This design was run with a modified .lib file in place of the original IHP SG13G2 PDK's. Gate delays, capacitances and power were changed (see the excerpt below), so these are not the results of the original IHP SG13G2. The PDK's .lef, .gds and wire RC files are unchanged.

File: src/rtl/gl_prim_assembler.sv
// Primitive assembler: pops vertex/color FIFO words in lockstep, groups them into
// triangles (list, strip or fan) and presents each one with a valid/accept handshake.
module gl_prim_assembler #(
  parameter int DW = 96,
  parameter int CW = 16
) (
  input  logic          clk,
  input  logic          reset,
  input  logic [1:0]    prim_mode,
  input  logic          prim_restart,
  input  logic          vertex_empty,
  input  logic          color_empty,
  input  logic [DW-1:0] vertex_rd_data,
  input  logic [DW-1:0] color_rd_data,
  output logic          vertex_rd_en,
  output logic          color_rd_en,
  output logic          tri_valid,
  input  logic          tri_accept,
  output logic [DW-1:0] vertex_out1,
  output logic [DW-1:0] vertex_out2,
  output logic [DW-1:0] vertex_out3,
  output logic [DW-1:0] color_out1,
  output logic [DW-1:0] color_out2,
  output logic [DW-1:0] color_out3,
  output logic [CW-1:0] tri_count
);

  typedef enum logic [1:0] {
    S_FETCH   = 2'd0,
    S_WAIT    = 2'd1,
    S_PRESENT = 2'd2
  } state_t;

  localparam logic [1:0] MODE_STRIP = 2'd1;
  localparam logic [1:0] MODE_FAN   = 2'd2;

  state_t        state_q;
  logic [1:0]    cnt_q;
  logic [1:0]    mode_q;
  logic          parity_q;
  logic          pend_q;
  logic          valid_q;
  logic [CW-1:0] tri_count_q;
  logic [DW-1:0] slot_v_q [3];
  logic [DW-1:0] slot_c_q [3];
  logic [DW-1:0] vo1_q, vo2_q, vo3_q;
  logic [DW-1:0] co1_q, co2_q, co3_q;
  logic          rd_en_s;

  // Pop only when both FIFOs hold a word, so vertex and color never drift apart.
  assign rd_en_s = ~reset & (state_q == S_FETCH) & ~vertex_empty & ~color_empty
                   & (cnt_q != 2'd3);

  assign vertex_rd_en = rd_en_s;
  assign color_rd_en  = rd_en_s;
  assign tri_valid    = valid_q;
  assign tri_count    = tri_count_q;
  assign vertex_out1  = vo1_q;
  assign vertex_out2  = vo2_q;
  assign vertex_out3  = vo3_q;
  assign color_out1   = co1_q;
  assign color_out2   = co2_q;
  assign color_out3   = co3_q;

  // Assembler FSM, slot storage and registered triangle outputs.
  always_ff @(posedge clk) begin
    if (reset) begin
      state_q     <= S_FETCH;
      cnt_q       <= 2'd0;
      mode_q      <= 2'd0;
      parity_q    <= 1'b0;
      pend_q      <= 1'b0;
      valid_q     <= 1'b0;
      tri_count_q <= '0;
      vo1_q       <= '0;
      vo2_q       <= '0;
      vo3_q       <= '0;
      co1_q       <= '0;
      co2_q       <= '0;
      co3_q       <= '0;
      for (int i = 0; i < 3; i++) begin
        slot_v_q[i] <= '0;
        slot_c_q[i] <= '0;
      end
    end else begin
      case (state_q)
        S_FETCH: begin
          // A restart also latches the mode, since a word popped this cycle starts the new primitive.
          if (prim_restart) begin
            cnt_q    <= 2'd0;
            parity_q <= 1'b0;
            mode_q   <= prim_mode;
          end else if (cnt_q == 2'd0) begin
            mode_q <= prim_mode;
          end
          if (rd_en_s) begin
            state_q <= S_WAIT;
          end else if ((cnt_q == 2'd3) && !prim_restart) begin
            state_q <= S_PRESENT;
            valid_q <= 1'b1;
            if ((mode_q == MODE_STRIP) && parity_q) begin
              vo1_q <= slot_v_q[1];
              vo2_q <= slot_v_q[0];
              co1_q <= slot_c_q[1];
              co2_q <= slot_c_q[0];
            end else begin
              vo1_q <= slot_v_q[0];
              vo2_q <= slot_v_q[1];
              co1_q <= slot_c_q[0];
              co2_q <= slot_c_q[1];
            end
            vo3_q <= slot_v_q[2];
            co3_q <= slot_c_q[2];
          end
        end
        S_WAIT: begin
          if (prim_restart || pend_q) begin
            cnt_q    <= 2'd0;
            parity_q <= 1'b0;
            pend_q   <= 1'b0;
          end else begin
            slot_v_q[cnt_q] <= vertex_rd_data;
            slot_c_q[cnt_q] <= color_rd_data;
            cnt_q           <= cnt_q + 2'd1;
          end
          state_q <= S_FETCH;
        end
        S_PRESENT: begin
          if (prim_restart) begin
            pend_q <= 1'b1;
          end
          if (tri_accept) begin
            valid_q     <= 1'b0;
            tri_count_q <= tri_count_q + CW'(1);
            state_q     <= S_FETCH;
            if (prim_restart || pend_q) begin
              cnt_q    <= 2'd0;
              parity_q <= 1'b0;
              pend_q   <= 1'b0;
            end else begin
              case (mode_q)
                MODE_STRIP: begin
                  slot_v_q[0] <= slot_v_q[1];
                  slot_v_q[1] <= slot_v_q[2];
                  slot_c_q[0] <= slot_c_q[1];
                  slot_c_q[1] <= slot_c_q[2];
                  cnt_q       <= 2'd2;
                  parity_q    <= ~parity_q;
                end
                MODE_FAN: begin
                  slot_v_q[1] <= slot_v_q[2];
                  slot_c_q[1] <= slot_c_q[2];
                  cnt_q       <= 2'd2;
                end
                default: begin
                  cnt_q <= 2'd0;
                end
              endcase
            end
          end
        end
        default: begin
          state_q <= S_FETCH;
          valid_q <= 1'b0;
        end
      endcase
    end
  end

endmodule

File: config.mk
export PLATFORM = ihp-sg13g2
export DESIGN_NAME = gl_prim_assembler
export DESIGN_NICKNAME = d
export VERILOG_FILES = /design/src/rtl/gl_prim_assembler.sv
export SDC_FILE = /design/constraint.sdc
export NUM_CORES = 2
export LEC_CHECK = 0
export ABC_AREA = 1
export BUFFER_PORTS_ARGS = -buffer_cell sg13g2_buf_2
export CORE_UTILIZATION = 60
export DETAILED_ROUTE_END_ITERATION = 7
export HOLD_SLACK_MARGIN = 0.1
export LIB_FILES = /design/modified/sg13g2_stdcell_typ_1p20V_25C.lib
export PLACE_DENSITY_LB_ADDON = 0.2
export SYNTH_ARGS = -nofsm -noshare
export SYNTH_HDL_FRONTEND = slang
export SYNTH_SLANG_ARGS = --single-unit
File: constraint.sdc
create_clock -name clk -period 1.86 [get_ports clk]
set_input_delay 0 -clock clk [delete_from_list [all_inputs] [get_ports clk]]
set_output_delay 0 -clock clk [all_outputs]
set_load 0.005 [all_outputs]
File: ihp-sg13g2_excerpts/config.mk
# Some lines of ihp-sg13g2/config.mk
# A value set with ?= is a default, which the design's own settings replace.
export DONT_USE_CELLS += \
sg13g2_lgcp_1 \
sg13g2_sighold \
sg13g2_slgcp_1 \
sg13g2_dfrbp_2
export MIN_ROUTING_LAYER    ?= Metal2
export MAX_ROUTING_LAYER    ?= Metal5
File: ihp-sg13g2_excerpts/tech.lef
# Some lines of ihp-sg13g2/lef/sg13g2_tech.lef
LAYER Metal2
  TYPE ROUTING ;
  DIRECTION VERTICAL ;
  PITCH 0.48 ;
  WIDTH 0.20 ;
END Metal2
LAYER Metal3
  TYPE ROUTING ;
  DIRECTION HORIZONTAL ;
  PITCH 0.42 ;
  WIDTH 0.20 ;
END Metal3
LAYER Metal4
  TYPE ROUTING ;
  DIRECTION VERTICAL ;
  PITCH 0.48 ;
  WIDTH 0.20 ;
END Metal4
LAYER Metal5
  TYPE ROUTING ;
  DIRECTION HORIZONTAL ;
  PITCH 0.42 ;
  WIDTH 0.20 ;
END Metal5
# Some lines of ihp-sg13g2/lef/sg13g2_stdcell.lef
SITE CoreSite
  CLASS CORE ;
  SIZE 0.48 BY 3.78 ;
END CoreSite
File: ihp-sg13g2_excerpts/setRC.tcl
# Some lines of ihp-sg13g2/setRC.tcl
# kohm/um and pF/um, for estimates until the routed wires are extracted.
set_layer_rc -layer Metal2 -resistance 2.53519E-03 -capacitance 1.69121E-04
set_layer_rc -layer Metal3 -resistance 1.54329E-03 -capacitance 1.82832E-04
set_layer_rc -layer Metal4 -resistance 6.31424E-04 -capacitance 1.66454E-04
set_layer_rc -layer Metal5 -resistance 6.84051E-04 -capacitance 8.57431E-05
set_wire_rc -signal -resistance 2.07259E-03 -capacitance 1.73072E-04
set_wire_rc -clock -resistance 2.48603E-03 -capacitance 1.44812E-04
File: ihp-sg13g2_excerpts/modified/cells.lib
/* modified .lib (not the original values) */
/* An excerpt, not the whole library; the values are the modified ones that the flow read. It holds,
   for a selection of cell families, the type with the most instances after synthesis. It also
   covers part of the worst setup path after layout. Some of that path's arcs have their delay
   table, with only the index points near the path's slews and loads. The other tables are samples,
   cut to their first index points. Other cells, attributes and tables are omitted. */
/* /design/modified/sg13g2_stdcell_typ_1p20V_25C.lib (modified) */
library (sg13g2_stdcell_typ_1p20V_25C) {
  delay_model : table_lookup;
  capacitive_load_unit (1,pf);
  leakage_power_unit : "1pW";
  time_unit : "1ns";
  voltage_unit : "1V";
  input_threshold_pct_fall : 50;
  input_threshold_pct_rise : 50;
  nom_voltage : 1.2;
  output_threshold_pct_fall : 50;
  output_threshold_pct_rise : 50;
  slew_lower_threshold_pct_fall : 20;
  slew_lower_threshold_pct_rise : 20;
  slew_upper_threshold_pct_fall : 80;
  slew_upper_threshold_pct_rise : 80;
  power_lut_template (POWER_7x7ds1) {
    variable_1 : input_transition_time;
    variable_2 : total_output_net_capacitance;
  }
  lu_table_template (TIMING_DELAY_7x7ds1) {
    variable_1 : input_net_transition;
    variable_2 : total_output_net_capacitance;
  }
  power_lut_template (passive_POWER_7x1ds1) {
    variable_1 : input_transition_time;
  }
  cell (sg13g2_a21oi_1) {
    area : 9.072;
    cell_leakage_power : 74.41;
    pin (Y) {
      direction : "output";
      function : "!((A1*A2)+B1)";
      timing () {
        related_pin : "A1";
        timing_sense : negative_unate;
        timing_type : combinational;
        cell_rise (TIMING_DELAY_7x7ds1) {
          index_1 ("0.0186, 0.0966, 0.174");
          index_2 ("0.001, 0.0234");
          values ( \
            "0.0333062, 0.126879", \
            "0.0515799, 0.149925", \
            "0.061583, 0.169301" \
          );
        }
      }
      internal_power () {
        related_pin : "B1";
        rise_power (POWER_7x7ds1) {
          index_1 ("0.0186, 0.0966");
          index_2 ("0.001, 0.0234");
          values ( \
            "0.00130082, 0.00156036", \
            "0.00126634, 0.00141601" \
          );
        }
      }
    }
    pin (A1) {
      direction : "input";
      capacitance : 0.0037674;
      rise_capacitance : 0.0037324;
      fall_capacitance : 0.0038024;
    }
    pin (A2) {
      direction : "input";
      capacitance : 0.00381186;
      rise_capacitance : 0.00386977;
      fall_capacitance : 0.00375395;
    }
    pin (B1) {
      direction : "input";
      capacitance : 0.00359786;
      rise_capacitance : 0.003686;
      fall_capacitance : 0.00350974;
    }
  }
  cell (sg13g2_buf_2) {
    area : 9.072;
    cell_leakage_power : 88.957;
    pin (X) {
      direction : "output";
      function : "A";
      timing () {
        related_pin : "A";
        timing_sense : positive_unate;
        timing_type : combinational;
        cell_rise (TIMING_DELAY_7x7ds1) {
          index_1 ("0.0186, 0.0966, 0.174");
          index_2 ("0.0468, 0.078");
          values ( \
            "0.119892, 0.161469", \
            "0.156487, 0.198018", \
            "0.180908, 0.222502" \
          );
        }
      }
    }
    pin (A) {
      direction : "input";
      capacitance : 0.00264545;
      rise_capacitance : 0.00268963;
      fall_capacitance : 0.00260128;
    }
  }
  cell (sg13g2_dfrbpq_1) {
    area : 48.9888;
    cell_leakage_power : 316.52;
    pin (Q) {
      direction : "output";
      function : "IQ";
      timing () {
        related_pin : "CLK";
        timing_sense : non_unate;
        timing_type : rising_edge;
        cell_rise (TIMING_DELAY_7x7ds1) {
          index_1 ("0.0186, 0.0966, 0.174");
          index_2 ("0.0234, 0.039");
          values ( \
            "0.152874, 0.182762", \
            "0.179194, 0.209162", \
            "0.196822, 0.226783" \
          );
        }
      }
    }
    pin (CLK) {
      direction : "input";
      capacitance : 0.00224344;
      rise_capacitance : 0.00240517;
      fall_capacitance : 0.00205475;
      internal_power () {
        rise_power (passive_POWER_7x1ds1) {
          index_1 ("0.0186, 0.0966, 0.174");
          values ( \
            "0.0102735, 0.00991427, 0.00993882" \
          );
        }
      }
    }
    pin (D) {
      direction : "input";
      capacitance : 0.00114989;
      rise_capacitance : 0.00114172;
      fall_capacitance : 0.00115807;
    }
    pin (RESET_B) {
      direction : "input";
      capacitance : 0.00412019;
      rise_capacitance : 0.00412824;
      fall_capacitance : 0.00411349;
    }
    ff (IQ,IQN) {
      clear : "RESET_B'";
      clocked_on : "CLK";
      next_state : "D";
    }
  }
  cell (sg13g2_inv_1) {
    area : 5.4432;
    cell_leakage_power : 27.7214;
    pin (Y) {
      direction : "output";
      function : "!(A)";
      timing () {
        related_pin : "A";
        timing_sense : negative_unate;
        timing_type : combinational;
        cell_fall (TIMING_DELAY_7x7ds1) {
          index_1 ("0.0186, 0.0966, 0.174");
          index_2 ("0.001, 0.0234");
          values ( \
            "0.0121291, 0.0440104", \
            "0.0242074, 0.0718885", \
            "0.0307481, 0.092656" \
          );
        }
      }
    }
    pin (A) {
      direction : "input";
      capacitance : 0.00249468;
      rise_capacitance : 0.0025397;
      fall_capacitance : 0.00244967;
    }
  }
  cell (sg13g2_nand2_2) {
    area : 10.8864;
    cell_leakage_power : 128.476;
    pin (Y) {
      direction : "output";
      function : "!(A*B)";
      timing () {
        related_pin : "A";
        timing_sense : negative_unate;
        timing_type : combinational;
        cell_rise (TIMING_DELAY_7x7ds1) {
          index_1 ("0.0186, 0.0966");
          index_2 ("0.001, 0.0468, 0.078");
          values ( \
            "0.0210581, 0.0892939, 0.133968", \
            "0.0401411, 0.133233, 0.179457" \
          );
        }
      }
    }
    pin (A) {
      direction : "input";
      capacitance : 0.00704544;
      rise_capacitance : 0.00716212;
      fall_capacitance : 0.00692878;
    }
    pin (B) {
      direction : "input";
      capacitance : 0.00719854;
      rise_capacitance : 0.00749991;
      fall_capacitance : 0.00689718;
    }
  }
  cell (sg13g2_nor2_1) {
    area : 7.2576;
    cell_leakage_power : 48.0956;
    pin (Y) {
      direction : "output";
      function : "!(A+B)";
      timing () {
        related_pin : "B";
        timing_sense : negative_unate;
        timing_type : combinational;
        cell_fall (TIMING_DELAY_7x7ds1) {
          index_1 ("0.0186, 0.0966, 0.174");
          index_2 ("0.001, 0.0234");
          values ( \
            "0.0166734, 0.0560429", \
            "0.0328293, 0.0910336", \
            "0.0414531, 0.117159" \
          );
        }
      }
      internal_power () {
        related_pin : "B";
        rise_power (POWER_7x7ds1) {
          index_1 ("0.0186, 0.0966");
          index_2 ("0.001, 0.0234, 0.039");
          values ( \
            "0.00161027, 0.00191146, 0.00191327", \
            "0.00155014, 0.00172886, 0.00175447" \
          );
        }
      }
    }
    pin (A) {
      direction : "input";
      capacitance : 0.00310149;
      rise_capacitance : 0.00307242;
      fall_capacitance : 0.00313056;
    }
    pin (B) {
      direction : "input";
      capacitance : 0.00297744;
      rise_capacitance : 0.00305263;
      fall_capacitance : 0.00290225;
    }
  }
  cell (sg13g2_nor3_1) {
    area : 9.072;
    pin (Y) {
      direction : "output";
      function : "!(A+B+C)";
      timing () {
        related_pin : "B";
        timing_sense : negative_unate;
        timing_type : combinational;
        cell_rise (TIMING_DELAY_7x7ds1) {
          index_1 ("0.0186, 0.0966, 0.174");
          index_2 ("0.001, 0.0234");
          values ( \
            "0.0542099, 0.205325", \
            "0.073327, 0.227159", \
            "0.0854415, 0.247101" \
          );
        }
      }
      timing () {
        related_pin : "C";
        timing_sense : negative_unate;
        timing_type : combinational;
        cell_rise (TIMING_DELAY_7x7ds1) {
          index_1 ("0.0186, 0.0966, 0.174");
          index_2 ("0.001, 0.0234");
          values ( \
            "0.0417772, 0.194486", \
            "0.0607453, 0.216843", \
            "0.0732623, 0.239892" \
          );
        }
      }
    }
    pin (A) {
      direction : "input";
      capacitance : 0.0030712;
      rise_capacitance : 0.00302953;
      fall_capacitance : 0.00311286;
    }
    pin (B) {
      direction : "input";
      capacitance : 0.00308271;
      rise_capacitance : 0.0030729;
      fall_capacitance : 0.00309252;
    }
    pin (C) {
      direction : "input";
      capacitance : 0.00295674;
      rise_capacitance : 0.0030357;
      fall_capacitance : 0.00287777;
    }
  }
  cell (sg13g2_o21ai_1) {
    area : 9.072;
    cell_leakage_power : 49.3896;
    pin (Y) {
      direction : "output";
      function : "!((A1+A2)*B1)";
      timing () {
        related_pin : "A1";
        timing_sense : negative_unate;
        timing_type : combinational;
        cell_rise (TIMING_DELAY_7x7ds1) {
          index_1 ("0.0186, 0.0966");
          index_2 ("0.001, 0.0234");
          values ( \
            "0.051468, 0.172193", \
            "0.0734182, 0.197145" \
          );
        }
      }
    }
    pin (A1) {
      direction : "input";
      capacitance : 0.00300068;
      rise_capacitance : 0.00308312;
      fall_capacitance : 0.00291824;
    }
    pin (A2) {
      direction : "input";
      capacitance : 0.00297313;
      rise_capacitance : 0.00313951;
      fall_capacitance : 0.00280676;
    }
    pin (B1) {
      direction : "input";
      capacitance : 0.00285657;
      rise_capacitance : 0.00293666;
      fall_capacitance : 0.00277648;
    }
  }
  cell (sg13g2_or3_1) {
    area : 12.7008;
    cell_leakage_power : 67.0577;
    pin (X) {
      direction : "output";
      function : "(A+B+C)";
      timing () {
        related_pin : "A";
        timing_sense : positive_unate;
        timing_type : combinational;
        cell_rise (TIMING_DELAY_7x7ds1) {
          index_1 ("0.0186, 0.0966");
          index_2 ("0.001, 0.0234");
          values ( \
            "0.0497084, 0.101792", \
            "0.0811903, 0.133577" \
          );
        }
      }
    }
    pin (A) {
      direction : "input";
      capacitance : 0.00243858;
      rise_capacitance : 0.00244852;
      fall_capacitance : 0.00242864;
    }
    pin (B) {
      direction : "input";
      capacitance : 0.00237597;
      rise_capacitance : 0.00241052;
      fall_capacitance : 0.00234143;
    }
    pin (C) {
      direction : "input";
      capacitance : 0.0022589;
      rise_capacitance : 0.00234943;
      fall_capacitance : 0.00216837;
    }
  }
  cell (sg13g2_tiehi) {
    area : 7.2576;
    cell_leakage_power : 28.4524;
    pin (L_HI) {
      direction : "output";
      function : "1";
    }
  }
  cell (sg13g2_xnor2_1) {
    area : 14.5152;
    cell_leakage_power : 146.075;
    pin (Y) {
      direction : "output";
      function : "!(A^B)";
      timing () {
        related_pin : "A";
        timing_sense : non_unate;
        timing_type : combinational;
        cell_rise (TIMING_DELAY_7x7ds1) {
          index_1 ("0.0186, 0.0966");
          index_2 ("0.001, 0.0234");
          values ( \
            "0.0446048, 0.15286", \
            "0.067189, 0.179238" \
          );
        }
      }
    }
    pin (A) {
      direction : "input";
      capacitance : 0.00663371;
      rise_capacitance : 0.00667288;
      fall_capacitance : 0.00659455;
    }
    pin (B) {
      direction : "input";
      capacitance : 0.00600421;
      rise_capacitance : 0.00602934;
      fall_capacitance : 0.00597907;
    }
  }
}
Results with the modified .lib:
The excerpt's cells in the synthesized netlist:

Instances and area
* nor2_1: number 1581, area 11474.3 um2
* dfrbpq_1: number 1177, area 57659.8 um2
* a21oi_1: number 780, area 7076.2 um2
* inv_1: number 717, area 3902.8 um2
* buf_2: number 254, area 2304.3 um2
* nor3_1: number 219, area 1986.8 um2
* o21ai_1: number 198, area 1796.3 um2
* nand2_2: number 3, area 32.7 um2
* xnor2_1: number 1, area 14.5 um2
* or3_1: number 1, area 12.7 um2
* tiehi: number 1, area 7.3 um2
* types not in the excerpt (17): number 1009, area 10802.9 um2
* all cells: number 5941, area 97070.4 um2

Cell delays on the worst setup path of the routed design:

With extracted wires. A load is pins plus wire; the timer also models wire resistance, so a delay can differ from the table's value at that load.

* path type: reg-to-reg
* launch clock arrival: 0.3871 ns

Arc by arc
* dfrbpq_1: arc CLK->Q, edge in and out rise->rise, input wire delay 0.0000 ns, input slew 0.0220 ns, load capacitance 0.0273 pF, cell delay 0.1613 ns
* inv_1: arc A->Y, edge in and out rise->fall, input wire delay 0.0001 ns, input slew 0.0804 ns, load capacitance 0.0173 pF, cell delay 0.0539 ns
* nor3_1: arc C->Y, edge in and out fall->rise, input wire delay 0.0003 ns, input slew 0.0438 ns, load capacitance 0.0044 pF, cell delay 0.0714 ns
* inv_1: arc A->Y, edge in and out rise->fall, input wire delay 0.0000 ns, input slew 0.0725 ns, load capacitance 0.0085 pF, cell delay 0.0348 ns
* nor2_1: arc B->Y, edge in and out fall->rise, input wire delay 0.0001 ns, input slew 0.0251 ns, load capacitance 0.0245 pF, cell delay 0.1345 ns
* buf_2: arc A->X, edge in and out rise->rise, input wire delay 0.0003 ns, input slew 0.1617 ns, load capacitance 0.0774 pF, cell delay 0.2152 ns
* buf_1: arc A->X, edge in and out rise->rise, input wire delay 0.0037 ns, input slew 0.1563 ns, load capacitance 0.0676 pF, cell delay 0.2716 ns
* buf_1: arc A->X, edge in and out rise->rise, input wire delay 0.0059 ns, input slew 0.2645 ns, load capacitance 0.0385 pF, cell delay 0.2198 ns
* buf_1: arc A->X, edge in and out rise->rise, input wire delay 0.0002 ns, input slew 0.1549 ns, load capacitance 0.0431 pF, cell delay 0.2088 ns
* nor2_1: arc B->Y, edge in and out rise->fall, input wire delay 0.0006 ns, input slew 0.1718 ns, load capacitance 0.0077 pF, cell delay 0.0636 ns
* nor3_1: arc B->Y, edge in and out fall->rise, input wire delay 0.0001 ns, input slew 0.0436 ns, load capacitance 0.0096 pF, cell delay 0.1190 ns

* arrival: 1.9524 ns
* required time: 2.1511 ns
* path slack: 0.1988 ns

Results with the modified .lib:
==> reports/metrics.cfg <==
[timing]
final_hold_viol_count=0
maxSlewViolCount=0
finalSetupViolCount=0
rsz0062_at_grt=no
drv_fanout=1
timing.fmax_mhz=602
maxSlewHeadroom=0.830
clock_skew_ns=0.00953
worst_pin_slew_ns=0.426
final_period_util=0.893
fin_tns_setup_ns=0
final.min_clock_period_ns=1.66
hold_slack_ns=0.172
layout_setup_ws_ns=0.199

[cts]
clk_path_buf_depth=4
cts.htree.levels=5
tritoncts=built
cts_root_buf=buf_16
clock_latency_ns=0.39
post_cts_setup_driven_buffer_insertion_count=0
clk_pin_slew_worst_paths_ns=0.02
cts_inserted_buffers=197
cts.sinks=1177

[placed_design]
final_weighted_congestion_in_routability_driven_placement=0.590
place.port_buffers=794
pre_cts_slack_ns=0.0185
hpwlAfterDp_mm=189
placed_cell_area_um2=114000

[synthesis]
synth_area_um2=97100
synth.yosys.seq_area_share=0.594
ys.warnings.count=1
synth_comb_area_leader=compound AO/OA/AOI/OAI gates
syn-instance-count=5941
synth_cell_type_count=28
synth_simple_gate_area_frac=0.159
number_of_synthesized_register_bits=1177
yosys.area_share.xor_xnor=0.000150
synth_ff_type=dfrbpq_1
postSynthAreaPerCell_um2=16.3
synth.area.mux_share=0
synth_compound_area_frac=0.163

[global_route]
first_global_vias=51500
grt_antenna_before_repair=1
grt_overflow_total=0
grt_max_degree=17
first_pass_grt_wire_length_mm=397
gr-usage-all-layers=0.177

[routing]
routedWlPerCell_um=30.7
metal3WireLength_mm=109
antenna_left=0
drt_wl_total_mm=270
drt-metal2-wl_mm=136
drt_iter0_markers=4989
drc=0
vias_per_cell=6.05
dr_wl_metal4_mm=24.9
vias=53300
firstDrtPassIters=5

[layout]
mostFrequentLayoutCells=nor2_1, dfrbpq_1, tiehi, buf_2, a21oi_1
final.fill_count=5590
antennaDiodeCount=0
mostFrequentLayoutCell=nor2_1
finish.net_count=8993
postLayoutCoreUtil=0.813
stdcell_area_um2=131000
area_growth_syn_to_layout_pct=34.9
layout-drive-gt1-share=0.124

[setup_path]
timing.critical_path.to_type=register
crit_path_start_kind=register
cp.required_ns=2.15
crit_path_max_fanout=8
timing.critical_path.arrival_ns=1.95
path_class=register to register

[outcome]
failed_checks=max-fanout violations
outcome=finished with violations

[die]
taps=0
overall_die_area_um2=191000
row_count=106
initial_utilization=0.603
die_width_um=437
io_pins=795
chipHeight_um=437
placeableCoreArea_um2=161000

[flow_run]
drv_cap=0

[power]
powerDensity_nw_per_um2=453
static-leakage-power_nw=1550
vdd_ir_drop_max_uv=7920

[min_path]
holdCritPathClass=input port to register

-- repair_timing --
action / CTS / global route
endpoints found under the setup margin: 0 / 106
endpoints found under the hold margin: 632 / 0
gates resized for setup: 0 / 2
hold buffers: 439 / 0
-- area by class of cell --
type / count / area (um2) / share of cell area
Sequential cell: 1177 / 57700 / 0.440
Multi-Input combinational cell: 3560 / 31300 / 0.239
Timing Repair Buffer: 1960 / 20000 / 0.153
Clock buffer: 211 / 9530 / 0.0728
Tie cell: 1177 / 8540 / 0.0652
Inverter: 720 / 3940 / 0.0301
-- routing by layer --
metal | share of wire | GRT usage | vias to the layer above
Metal5 | 0.0031 | 0.00116 | -
Metal4 | 0.092 | 0.0227 | 64
Metal3 | 0.40 | 0.253 | 3104
Metal2 | 0.50 | 0.450 | 25000
Metal1 | - | - | 25200
-- report_power, final --
group,switching [mW],total [mW],internal [mW]
Clock,7.61,25.3,17.7
Combinational,1.06,1.89,0.835
Sequential,0.0588,32.1,32.1
Total,8.73,59.4,50.6
-- registers in the layout, summed over array words and instances, names as in the netlist --
| register | cells |
|---|---|
| cnt_q | 2 |
| color_out1 | 96 |
| color_out2 | 96 |
| color_out3 | 96 |
| mode_q | 2 |
| parity_q | 1 |
| pend_q | 1 |
| slot_c_q | 288 |
| slot_v_q | 288 |
| state_q | 2 |
| tri_count | 16 |
| tri_valid | 1 |
| vertex_out1 | 96 |
| vertex_out2 | 96 |
| vertex_out3 | 96 |
-- worst paths after layout --
kind | from | to | slack, ns | cells past startpoint
worst max-delay path | cnt_q[0]$_SDFFE_PP0P_ | color_out3[92]$_SDFFE_PP0P_ | 0.20 | 10
worst min-delay path | color_rd_data[93] | slot_c_q[2][93]$_SDFFCE_PN0P_ | 0.17 | 4
worst max register to register | cnt_q[0]$_SDFFE_PP0P_ | color_out3[92]$_SDFFE_PP0P_ | 0.20 | 10
worst min register to register | vertex_out1[65]$_SDFFE_PP0P_ | vertex_out1[65]$_SDFFE_PP0P_ | 0.21 | 2
-- worst max-delay path, stage by stage (launching register included) --
cell      delay [ns]
dfrbpq_1        0.16
inv_1           0.05
nor3_1          0.07
inv_1           0.03
nor2_1          0.13
buf_2           0.22
buf_1           0.27
buf_1           0.22
buf_1           0.21
nor2_1          0.06
nor3_1          0.12
-- kinds of logic after synthesis --
family / Yosys count
AOI/OAI and AO/OA: 1555
xor gates and xnor gates: 1
buffers and inverters: 1203
DFF: 1177
other: 1
and+or+nand+nor: 2004
-- stage by stage --
step / power, mW / cells
final: 59.4 / 8805
after global routing: 60.3 / 8805
after CTS: 59.0 / 8805
after detailed placement: 33.5 / 8155
after global placement: 33.4 / 8155
after floorplan: 32.9 / 7117
-- cells in the mapped netlist, types with 2 or more instances --
cell / n / area share
a221oi_1: 192 / 0.029
nor4_1: 4 / 0.00045
nor3_2: 3 / 0.00050
buf_8: 8 / 0.0019
nor2b_1: 185 / 0.017
dfrbpq_1: 1177 / 0.59
nor3_1: 219 / 0.020
buf_1: 208 / 0.016
nand2_1: 2 / 0.00015
buf_4: 12 / 0.0018
a21oi_1: 780 / 0.073
nor4_2: 3 / 0.00067
a22oi_1: 384 / 0.043
inv_2: 2 / 0.00015
nand2_2: 3 / 0.00034
nor2_1: 1581 / 0.12
buf_2: 254 / 0.024
o21ai_1: 198 / 0.019
inv_1: 717 / 0.040
Power figures use the tool's default switching activity.
